===== config.mk =====
export PLATFORM = asap7
export DESIGN_NAME = flash_loader
export DESIGN_NICKNAME = d
export VERILOG_FILES = /design/src/rtl/flash_pkg.sv /design/src/rtl/timeout_timer.sv /design/src/rtl/flash_loader.sv
export SDC_FILE = /design/constraint.sdc
export NUM_CORES = 1
export LEC_CHECK = 0
export ABC_AREA = 0
export BUFFER_PORTS_ARGS = -buffer_cell BUFx3_ASAP7_75t_R
export CAP_MARGIN = 25
export CORE_MARGIN = 1.2
export CORE_UTILIZATION = 41
export CORNER = TC
export DETAILED_ROUTE_END_ITERATION = 10
export HOLD_SLACK_MARGIN = 6.0
export PLACE_DENSITY = 0.69
export SLEW_MARGIN = 20
export SYNTH_ARGS = -nofsm -noshare
export SYNTH_HDL_FRONTEND = slang
export SYNTH_SLANG_ARGS = --single-unit

===== constraint.sdc =====
# times in ps, capacitances in fF
create_clock -name in_clk -period 340 [get_ports in_clk]
set_input_delay 17 -clock in_clk [delete_from_list [all_inputs] [get_ports in_clk]]
set_output_delay 17 -clock in_clk [all_outputs]
set_load 2 [all_outputs]

===== src/rtl/flash_pkg.sv =====
// Shared flash definitions: command opcodes, loader state encoding and default word geometry.
package flash_pkg;
  localparam int WORD_BITS_DEF     = 8;
  localparam int ADDRESS_WORDS_DEF = 2;

  localparam logic [7:0] CMD_READ  = 8'h03;
  localparam logic [7:0] CMD_WRITE = 8'h02;

  typedef enum logic [2:0] {
    ST_IDLE,
    ST_REQUEST,
    ST_TRANSFER,
    ST_DONE,
    ST_ERROR
  } t_loader_state;
endpackage


===== src/rtl/timeout_timer.sv =====
// Cycle counter with clear/enable; tc is high on the enabled cycle that reaches MAX_COUNT-1.
module timeout_timer #(
  parameter int MAX_COUNT = 4096
) (
  input  logic in_clk,
  input  logic in_rst,
  input  logic clr,
  input  logic en,
  output logic tc
);
  localparam int CW = (MAX_COUNT > 1) ? $clog2(MAX_COUNT) : 1;
  localparam logic [CW-1:0] LAST = CW'(MAX_COUNT - 1);

  logic [CW-1:0] cnt;

  assign tc = en && (cnt == LAST);

  always_ff @(posedge in_clk) begin
    if (!in_rst)         cnt <= '0;
    else if (clr || tc)  cnt <= '0;
    else if (en)         cnt <= cnt + 1'b1;
  end
endmodule


===== src/rtl/flash_loader.sv =====
// Boot copy engine: one flash read burst streamed into a RAM write port.
// Define FLASH_LOADER_CHECKSUM_EN to build the running word checksum.
module flash_loader
  import flash_pkg::*;
#(
  parameter int          WORD_BITS        = WORD_BITS_DEF,
  parameter int          ADDRESS_WORDS    = ADDRESS_WORDS_DEF,
  parameter int          RAM_ADDR_BITS    = 10,
  parameter int          NUM_WORDS        = 256,
  parameter int unsigned FLASH_START_ADDR = 0,
  parameter int          TIMEOUT_CYCLES   = 4096
) (
  input  logic                               in_clk,
  input  logic                               in_rst,
  input  logic                               in_start,
  output logic                               out_busy,
  output logic                               out_done,
  output logic                               out_error,
  output logic                               out_flash_enable,
  output logic                               out_flash_read,
  output logic [WORD_BITS*ADDRESS_WORDS-1:0] out_flash_addr,
  input  logic [WORD_BITS-1:0]               in_flash_data,
  input  logic                               in_flash_word_valid,
  output logic                               out_ram_write,
  output logic [RAM_ADDR_BITS-1:0]           out_ram_addr,
  output logic [WORD_BITS-1:0]               out_ram_data,
  output logic [WORD_BITS-1:0]               out_checksum
);
  localparam int FA_BITS = WORD_BITS * ADDRESS_WORDS;
  localparam int WC_BITS = $clog2(NUM_WORDS) + 1;
  localparam logic [WC_BITS-1:0] LAST_WORD = WC_BITS'(NUM_WORDS - 1);

  t_loader_state      state;
  logic [WC_BITS-1:0] word_ctr;
  logic               start_ok, word_ok, tmr_en, tmr_tc;

  assign start_ok = (state == ST_IDLE) && in_start;
  assign word_ok  = (state == ST_TRANSFER) && in_flash_word_valid;
  // A valid in the terminal cycle keeps tc low, so the word wins over the timeout.
  assign tmr_en   = ((state == ST_REQUEST) || (state == ST_TRANSFER)) && !word_ok;

  timeout_timer #(.MAX_COUNT(TIMEOUT_CYCLES)) u_timer (
    .in_clk (in_clk),
    .in_rst (in_rst),
    .clr    (start_ok || word_ok),
    .en     (tmr_en),
    .tc     (tmr_tc)
  );

  always_ff @(posedge in_clk) begin
    if (!in_rst) begin
      state            <= ST_IDLE;
      word_ctr         <= '0;
      out_busy         <= 1'b0;
      out_done         <= 1'b0;
      out_error        <= 1'b0;
      out_flash_enable <= 1'b0;
      out_flash_read   <= 1'b0;
      out_flash_addr   <= '0;
      out_ram_write    <= 1'b0;
      out_ram_addr     <= '0;
      out_ram_data     <= '0;
    end else begin
      out_ram_write  <= 1'b0;
      out_flash_read <= 1'b1;
      case (state)
        ST_IDLE: if (in_start) begin
          state            <= ST_REQUEST;
          word_ctr         <= '0;
          out_busy         <= 1'b1;
          out_done         <= 1'b0;
          out_error        <= 1'b0;
          out_flash_enable <= 1'b1;
          out_flash_addr   <= FA_BITS'(FLASH_START_ADDR);
        end
        ST_REQUEST, ST_TRANSFER: begin
          if (word_ok) begin
            out_ram_write <= 1'b1;
            out_ram_addr  <= RAM_ADDR_BITS'(word_ctr);
            out_ram_data  <= in_flash_data;
            word_ctr      <= word_ctr + 1'b1;
            if (word_ctr == LAST_WORD) begin
              state            <= ST_DONE;
              out_busy         <= 1'b0;
              out_done         <= 1'b1;
              out_flash_enable <= 1'b0;
            end
          end else if (tmr_tc) begin
            state            <= ST_ERROR;
            out_busy         <= 1'b0;
            out_error        <= 1'b1;
            out_flash_enable <= 1'b0;
          end else if (state == ST_REQUEST) begin
            state <= ST_TRANSFER;
          end
        end
        default: state <= ST_IDLE;
      endcase
    end
  end

`ifdef FLASH_LOADER_CHECKSUM_EN
  always_ff @(posedge in_clk) begin
    if (!in_rst)       out_checksum <= '0;
    else if (start_ok) out_checksum <= '0;
    else if (word_ok)  out_checksum <= out_checksum + in_flash_data;
  end
`else
  assign out_checksum = '0;
`endif
endmodule


==> impl_results.md, run 1 <==
* Crit-path slowest cell: DFFHQNx1
* Critical path type: reg2reg
* CTS clock-pin slew for the worst setup and hold paths at 48 ps
* Dpl ws at 76.04 ps
* Setup TNS at 0 ps
* Final #Nets at 301
* Number of synthesized register bits at 46
* Actual slew at the worst max-slew pin at 80.57 ps
* Crit path DAT at 328 ps
* Commonest cells post-synth: 46 x DFFHQNx1, 33 x BUFx2, 30 x INVx1
* I/O pins at 60
* Tmin final at 269.3 ps
* Post-synth top area share at 0.4247
* Leading area contributor after synthesis: DFFHQNx1
* Status: finished, final reports clean
* Final ANT Viol Nets at 0
* Vias post-DR at 2020
* Crit Path Max Fanout at 12
* Mapped Avg Cell Area at 0.1273 um^2
* P_leak at 33.99 nW
* Post-layout util at 0.5021
* Number of port buffers at 34
* Max VDD drop at 3.409 mV
* Crit path largest cell delay at 81 ps
* Sequential element share of the synthesized area at 0.4247
* Critical path buffers and inverters at 1
* Routed wire length per instance at 1.489 um
* Grt ovf at 0
* Max-slew violation count at 0
* Clock Latency Late Sink at 59 ps
* First-pass GRT wire length at 860 um
* Hpwl dp at 384.4 um
* CTS tree: done
* Die X at 11.18 um
* H-Tree Level Count at 2
* Synth unique cells at 27
* Total core area at 72.77 um^2
* Post-CTS Setup Inserts at 0
* First DRT Iteration DRCs at 77
* Final Total Pwr at 0.0003241 W
* GRT Total Usage at 0.05299
* Synth async-reset ratio at 0
* Diode count at 0
* Crit path top cell by count: OA211x2
* Fraction of layout cells with a size suffix above 1 at 0.3793
* WP data required at 398 ps
* Worst slew margin at 0.7482
* Worst setup margin at 70.68 ps
* Placer Congestion at 0.5060
* RSZ-0062 raised after global routing: false
* Largest net degree at the start of global routing at 25
* Crit share post-route at 0.7921
* Setup violations, final at 0
* Routed WL at 524 um
* Via density per instance at 5.739
* CTS Root Cell: BUFx2
* Detailed Routing Iterations Pass 1 at 4
* Max-cap viol count at 0
* Area contributors post-synth: DFFHQNx1 42%, OA211x2 8.5%, BUFx2 7.6%, OAI21x1 4.8%, INVx1 4.2%
* Worst Setup Start Kind: flip-flop
* Mapped Area at 31.58 um^2
* Rows at 31
* Worst-path cell chain: INVx2 > OR3x2 > AO21x2 > OA211x2 > OA211x2
* Achievable Freq at 3713 MHz
* Most common cell in the netlist: DFFHQNx1
* Die Y at 11.18 um
* Syn. warnings at 1
* Clk buf depth at 2
* CTS Buf Count at 5
* Prevailing post-synth register cell: DFFHQNx1
* Starting density of the core at 0.4340
* Die Area at 124.9 um^2
* Crit. End Element: flip-flop
* HP Class: in2reg
* Skew final at 6.087 ps
* Clock sinks at 46
* Delay-heaviest family, CP: compound AO/OA/AOI/OAI gates
* Mapped Cells at 248
* Power Dens Cells at 8870 nW/um^2
* P&R area growth vs syn at 15.70%
* Drt drc at 0
* Hold Vio Cnt, Final at 0
* Vias in the first global route at 1928
==> sequential cells by signal (all words and copies together), names as in the netlist <==
register / flops
out_error: 1
out_ram_data: 8
out_done: 1
u_timer.cnt: 12
out_flash_enable: 1
word_ctr: 9
state: 3
out_flash_read: 1
out_ram_write: 1
out_ram_addr: 9
==> final timing paths <==
path            start              to  slack (ps)  depth (start not counted)
min reg2reg  out_done        out_done          53                          1
max reg2reg  state[0]  u_timer.cnt[6]          71                          5
max          state[0]  u_timer.cnt[6]          71                          5
min            in_rst   out_ram_write          11                          3
==> layout by cell type (no fill, tap or decap), drive strengths merged, types with 3 or more instances in the layout <==
master	n
OA211	23
BUF	52
AO21	3
TIELO	25
AOI21	4
AOI211	3
AND2	8
NAND2	15
AND3	13
XOR2	5
NOR2	3
OR4	8
DFFHQN	46
OAI21	13
OR3	16
INV	33
OR2	13
==> power by group <==
part           internal (W)   total, W  switching (W)  leakage, nW
registers          0.000167   0.000172     0.00000439         10.1
logic             0.0000215  0.0000467      0.0000252         22.5
clock network     0.0000483   0.000106      0.0000576         1.34
total              0.000237   0.000324      0.0000872         34.0
==> final cells by class <==
cell class / count / area, um^2
Fill cell: 411 / 36.23
Multi-Input combinational cell: 134 / 13.97
Sequential cell: 46 / 13.41
Timing Repair Buffer: 46 / 3.864
Tap cell: 62 / 1.808
Inverter: 31 / 1.371
Tie cell: 25 / 1.094
Clock buffer: 6 / 0.8019
Clock inverter: 2 / 0.2187
==> worst register-to-register path: cells and delay by family, from the launching register on <==
family                 cells  stage delay (ps)
AO/OA/AOI/OAI              3              133
buffers and inverters      1               15
AND/OR/NAND/NOR            1               41
flip-flops                 1               81
==> repair_timing <==
item | 4_1_cts | 5_1_grt
hold buffers | 11 | 0
endpoints found under the hold margin | 13 | 0
gates resized for setup | 0 | 0
==> metal layers <==
layer / track usage / wire length (um)
M7: 0 / 0
M6: 0 / 0
M5: 0.02441 / 23
M4: 0.02099 / 42
M3: 0.08987 / 216
M2: 0.1264 / 241
==> through the flow <==
stage	hold slack, ps	area (um^2)	instances
2_1_floorplan	6.394	32.63	272
3_3_place_gp	41.97	34.72	333
3_5_place_dp	41.77	34.72	333
4_1_cts	8.391	36.54	352
5_1_grt	9.867	36.54	352
6_report	10.62	36.54	352
==> cell families after synthesis <==
| group | synth area share |
|---|---|
| flops | 0.4247 |
| buf+inv | 0.1316 |
| other cells | 0.001385 |
| simple gates | 0.2248 |
| xor+xnor | 0.03047 |
| compound gates | 0.1870 |
(Power assumes the default switching activity.)
==> run 2, diff against run 1 <==
PLACE_DENSITY = 0.71   (was 0.69)
clock period = 245 ps   (was 340 ps; I/O delays follow)
==> run 2 against run 1 <==
- the run now ends with negative setup slack unresolved
- power increased by 46%
- sequential share of layout area decreased by 3.6 points
- routed wire length increased by 12%
- critical path depth unchanged
- global-route usage increased by 0.63 points
- sequential cell count unchanged
- largest cell class unchanged
==> impl_results.md, run 2 (synthesis results as in run 1) <==
* Status: finished with violations
* Violated checks: negative setup slack
* Crit path DAT at 296 ps
* First-pass GRT wire length at 970 um
* CP startpoint: state[1]
* Total core area at 72.77 um^2
* Achievable Freq at 4069 MHz
* Largest regs: u_timer.cnt x12, out_ram_addr x9, word_ctr x9
* Final Total Pwr at 0.0004741 W
* Final ANT Viol Nets at 0
* RSZ-0062 raised after global routing: true
* Crit-path slowest cell: DFFHQNx2
* Die Area at 124.9 um^2
* Skew final at 5.730 ps
* Worst Setup Start Kind: flip-flop
* Grt ovf at 0
* Routed wire length per instance at 1.503 um
* Routed WL at 589 um
* Max reg flops at 12
* Global route hottest layer: M2
* P&R area growth vs syn at 28.49%
* Die Y at 11.18 um
* WP data required at 296 ps
* M4 usage at 0.02229
* CTS Buf Count at 5
* DR WL M3 at 264 um
* Hold Vio Cnt, Final at 0
* Detailed Routing Iterations Pass 1 at 3
* Commonest cells after routing, fill and taps aside: 69 x BUFx3, 44 x DFFHQNx1, 30 x INVx1
* Vias in the first global route at 2170
* Worst-path cell chain: OR3x2 > AO21x2 > BUFx3 > XOR2x2 > AND2x2
* GRT Total Usage at 0.05927
* Crit share post-route at 1.003
* Starting density of the core at 0.4340
* Power Dens Cells at 11680 nW/um^2
* Critical path type: reg2reg
* Placer Congestion at 0.5255
* Number of port buffers at 34
* CTS Root Cell: BUFx2
* Clock sinks at 46
* CTS clock-pin slew for the worst setup and hold paths at 43 ps
* M2 WL at 239 um
* Clock Latency Late Sink at 57 ps
* Final #Nets at 341
* Crit. End Element: flip-flop
* Fraction of layout cells with a size suffix above 1 at 0.4636
* Crit Path Max Fanout at 8
* Via density per instance at 5.959
* H-Tree Level Count at 2
* CTS tree: done
* Vias post-DR at 2336
* Rows at 31
* GRT M2 Usage at 0.1325
* Largest net degree at the start of global routing at 25
* Detail Route M4 WL at 57 um
* I/O pins at 60
* Hold Startpoint: in_rst
* First DRT Iteration DRCs at 40
* Minimum hold slack at 8.650 ps
* Top reg by flops: u_timer.cnt
* HP Class: in2reg
* Actual slew at the worst max-slew pin at 64.76 ps
* Critical path buffers and inverters at 1
* Diode count at 0
* FF-to-FF Start: state[1]
* Worst slew margin at 0.7976
* Setup violations, final at 1
* Max-cap viol count at 0
* Max-slew violation count at 0
* Max VDD drop at 3.449 mV
* Clk buf depth at 2
* P_leak at 42.32 nW
* Tmin final at 245.7 ps
* Delay-heaviest family, CP: flip-flops
* Hpwl dp at 416.5 um
* M3 GRT Util at 0.1085
* Die X at 11.18 um
* Crit path largest cell delay at 84 ps
* Drt drc at 0
* Worst setup margin at -0.7396 ps
* Leading cell type in the layout, fill and taps excluded: BUFx3
[run 2: changes by cell type in the layout (fill, tap and decap cells not counted)]
cell and delta:
AO211x2 +1, BUFx10 +1, BUFx3 +34, BUFx6f +4, DFFHQNx1 -2, DFFHQNx2 +2
INVx6 -1, OA211x2 +1, OR3x1 -1, OR3x2 +1
[run 2: worst paths after layout]
path / endpoint / slack (ps) / cells after the start
min reg2reg: out_done / 52 / 1
max: u_timer.cnt[0] / -0.7 / 5
max reg2reg: u_timer.cnt[0] / -0.7 / 5
min: out_flash_read / 9 / 3
[run 2: metrics by stage]
step / worst slack, ps / setup TNS, ps / util / instances / area, um^2
6_report: -0.7396 / -0.7396 / 0.5576 / 392 / 40.58
5_1_grt: -4.719 / -25.29 / 0.5576 / 392 / 40.58
4_1_cts: -1.353 / -2.452 / 0.5528 / 388 / 40.23
3_5_place_dp: -7.662 / -50.19 / 0.5147 / 363 / 37.46
3_3_place_gp: -2.691 / -8.554 / 0.5147 / 363 / 37.46
2_1_floorplan: -10.31 / -10.31 / - / 272 / 32.67
[run 2: layer usage]
layer,vias up,part of all wire
M1,946,-
M2,1241,0.41
M3,120,0.45
M4,29,0.097
M5,0,0.046
M6,0,0
M7,-,0
[run 2: what timing repair did]
item                                   CTS  global route
endpoints found under the hold margin   13             0
setup buffers                            4             4
hold buffers                            11             0
pin swaps                                5            10
setup endpoints to repair               16            13
gates resized for setup                  3             0
cloned                                   2             0
[run 2: cell type report]
type                            instances  area (um^2)
Fill cell                             382        32.19
Multi-Input combinational cell        136        14.33
Sequential cell                        46        13.44
Timing Repair Buffer                   84        7.421
Tap cell                               62        1.808
Inverter                               31        1.371
Tie cell                               25        1.094
Clock buffer                            7        1.006
Clock inverter                          1       0.1021
[run 2: tightest hold or removal path, stage by stage]
cell and delay (ps):
BUFx2 15, BUFx3 27, BUFx2 29
[run 2: power breakdown]
group          switching (W)  leakage [nW]  total [W]  internal (W)
combinational      0.0000411          30.6  0.0000823     0.0000412
clock              0.0000744          1.49   0.000155     0.0000809
sequential        0.00000417          10.2   0.000236      0.000232
==> run 3, diff against run 2 <==
CELL_PAD_IN_SITES_DETAIL_PLACEMENT = 1   (was unset)
CELL_PAD_IN_SITES_GLOBAL_PLACEMENT = 1   (was unset)
CORE_UTILIZATION = 38   (was 41)
PLACE_DENSITY = 0.82   (was 0.71)
==> run 3 against run 2 <==
- die area is 6.2% higher
- the run still ends with negative setup slack unresolved
- register-to-register slack hardly changed
- fmax is 0.37% lower
==> impl_results.md, run 3 (synthesis results as in run 1) <==
* Crit. End Element: flip-flop
* Hold Vio Cnt, Final at 0
* DR WL M3 at 318 um
* Detailed Routing Iterations Pass 1 at 5
* Sequential power share at 0.537
* Placed cell count at 367
* Die X at 11.52 um
* CTS Root Cell: BUFx2
* Delay-heaviest family, CP: simple AND/OR/NAND/NOR gates
* CTS tree: done
* Crit path largest cell delay at 63 ps
* Number of port buffers at 34
* Sw Share at 0.2767
* Die Y at 11.52 um
* # fillers at 591
* Hpwl dp at 467.2 um
* Diode count at 0
* Leading cell type in the layout, fill and taps excluded: BUFx3
* Drt drc at 0
* Status: finished with violations
* GRT Total Usage at 0.06107
* Fraction of layout cells with a size suffix above 1 at 0.4697
* Uppermost routed layer: M5
* Critical path type: reg2reg
* Starting density of the core at 0.3907
* Worst setup margin at -1.662 ps
* Tmin final at 246.7 ps
* Crit-path slowest cell: DFFHQNx1
* First DRT Iteration DRCs at 52
* Via density per instance at 6.043
* Max reg flops at 12
* Setup violations, final at 1
* Crit Path Max Fanout at 6
* CTS Buf Count at 5
* R2r setup slk at -2 ps
* Final Total Pwr at 0.0004399 W
* Worst-path cell chain: OR4x1 > OR3x1 > OA211x2 > OA211x2
* Internal Pwr Total at 0.0003181 W
* Final ANT Viol Nets at 0
* I/O pins at 60
* Critical path buffers and inverters at 0
* Worst Setup Start Kind: flip-flop
* Clock Power Share at 0.272
* H-Tree Level Count at 2
* HP Class: in2reg
* Clock sinks at 46
* P_sw at 0.0001217 W
* Logic pwr share at 0.191
* Post-layout util at 0.4991
* Achievable Freq at 4054 MHz
* WP data required at 300 ps
* Die Area at 132.6 um^2
* Detail Route M4 WL at 45 um
* Final #Nets at 341
* Non-Filler Instances at 396
* Total core area at 80.83 um^2
* Rows at 33
* Top reg by flops: u_timer.cnt
* CTS clock-pin slew for the worst setup and hold paths at 47 ps
* Max-cap viol count at 0
* Vias in the first global route at 2369
* M2 WL at 277 um
* Commonest cells after routing, fill and taps aside: 70 x BUFx3, 45 x DFFHQNx1, 29 x INVx1
* Vias post-DR at 2393
* Crit path DAT at 302 ps
* P&R area growth vs syn at 27.75%
* Grt ovf at 0
* Largest regs: u_timer.cnt x12, out_ram_addr x9, word_ctr x9
* Skew final at 7.198 ps
* Max-slew violation count at 0
* Minimum hold slack at 8.087 ps
* Routed WL at 674 um
* Actual slew at the worst max-slew pin at 62.50 ps
* Max VDD drop at 2.633 mV
* Worst slew margin at 0.8047
* P_leak at 41.61 nW
* Crit share post-route at 1.007
* Power Dens Cells at 10900 nW/um^2
* Violated checks: negative setup slack
* Routed wire length per instance at 1.702 um
* Clk buf depth at 2
* Largest net degree at the start of global routing at 25
* RSZ-0062 raised after global routing: true
* Crit path top cell by count: OA211x2
* Placer Congestion at 0.5457
* Clock Latency Late Sink at 58 ps
* First-pass GRT wire length at 1076 um
[run 3: power by group through the flow]
stage	logic, W	registers [W]	clock network, W
floorplan	0.0000565	0.000247	0
global placement	0.0000721	0.000247	0
detailed placement	0.0000733	0.000247	0
CTS	0.0000804	0.000236	0.000121
global route	0.0000885	0.000237	0.000128
finish	0.0000842	0.000236	0.000119
[run 3: worst paths after layout]
check / cells past startpoint / endpoint / startpoint
worst max-delay path: 4 / u_timer.cnt[1] / u_timer.cnt[3]
worst min-delay path: 3 / out_ram_write / in_rst
worst max register to register: 4 / u_timer.cnt[1] / u_timer.cnt[3]
worst min register to register: 1 / out_done / out_done
[run 3: final cells by class]
type                       count  area, um^2  share of cell area
clock buffer                   7      0.6415             0.01590
clock inverter                 1      0.1021            0.002530
inverter                      31       1.385             0.03433
multi-input combinational    136       14.41              0.3571
sequential                    46       13.43              0.3329
tap                           66       1.925             0.04771
tie                           25       1.094             0.02711
timing repair buffer          84       7.363              0.1825
[run 3: worst register-to-register path, stage delays in order (launching register included)]
cell,delay (ps)
DFFHQNx1,63
OR4x1,53
OR3x1,45
OA211x2,45
OA211x2,41
[run 3: metrics by stage]
step                area [um^2]  setup TNS [ps]  setup WS (ps)
floorplan                 32.67          -10.31         -10.31
global placement          37.57          -3.216         -2.145
detailed placement        37.57          -39.27         -5.619
CTS                       39.85               0         0.1312
global route              40.34          -19.97         -5.146
finish                    40.34          -1.662         -1.662
[run 3: layer usage]
| layer | global-route usage | vias to the layer above |
|---|---|---|
| M2 | 0.1342 | 1275 |
| M7 | 0 | - |
| M5 | 0.02333 | 0 |
| M3 | 0.1246 | 135 |
| M4 | 0.01428 | 37 |
| M6 | 0 | 0 |
| M1 | - | 946 |
[run 3: what timing repair did]
item,CTS,global route
setup buffers,4,4
setup endpoints to repair,14,17
resized for setup,2,5
hold buffers,11,0
gates cloned,2,0
endpoints found under the hold margin,13,0
pin swaps,3,7
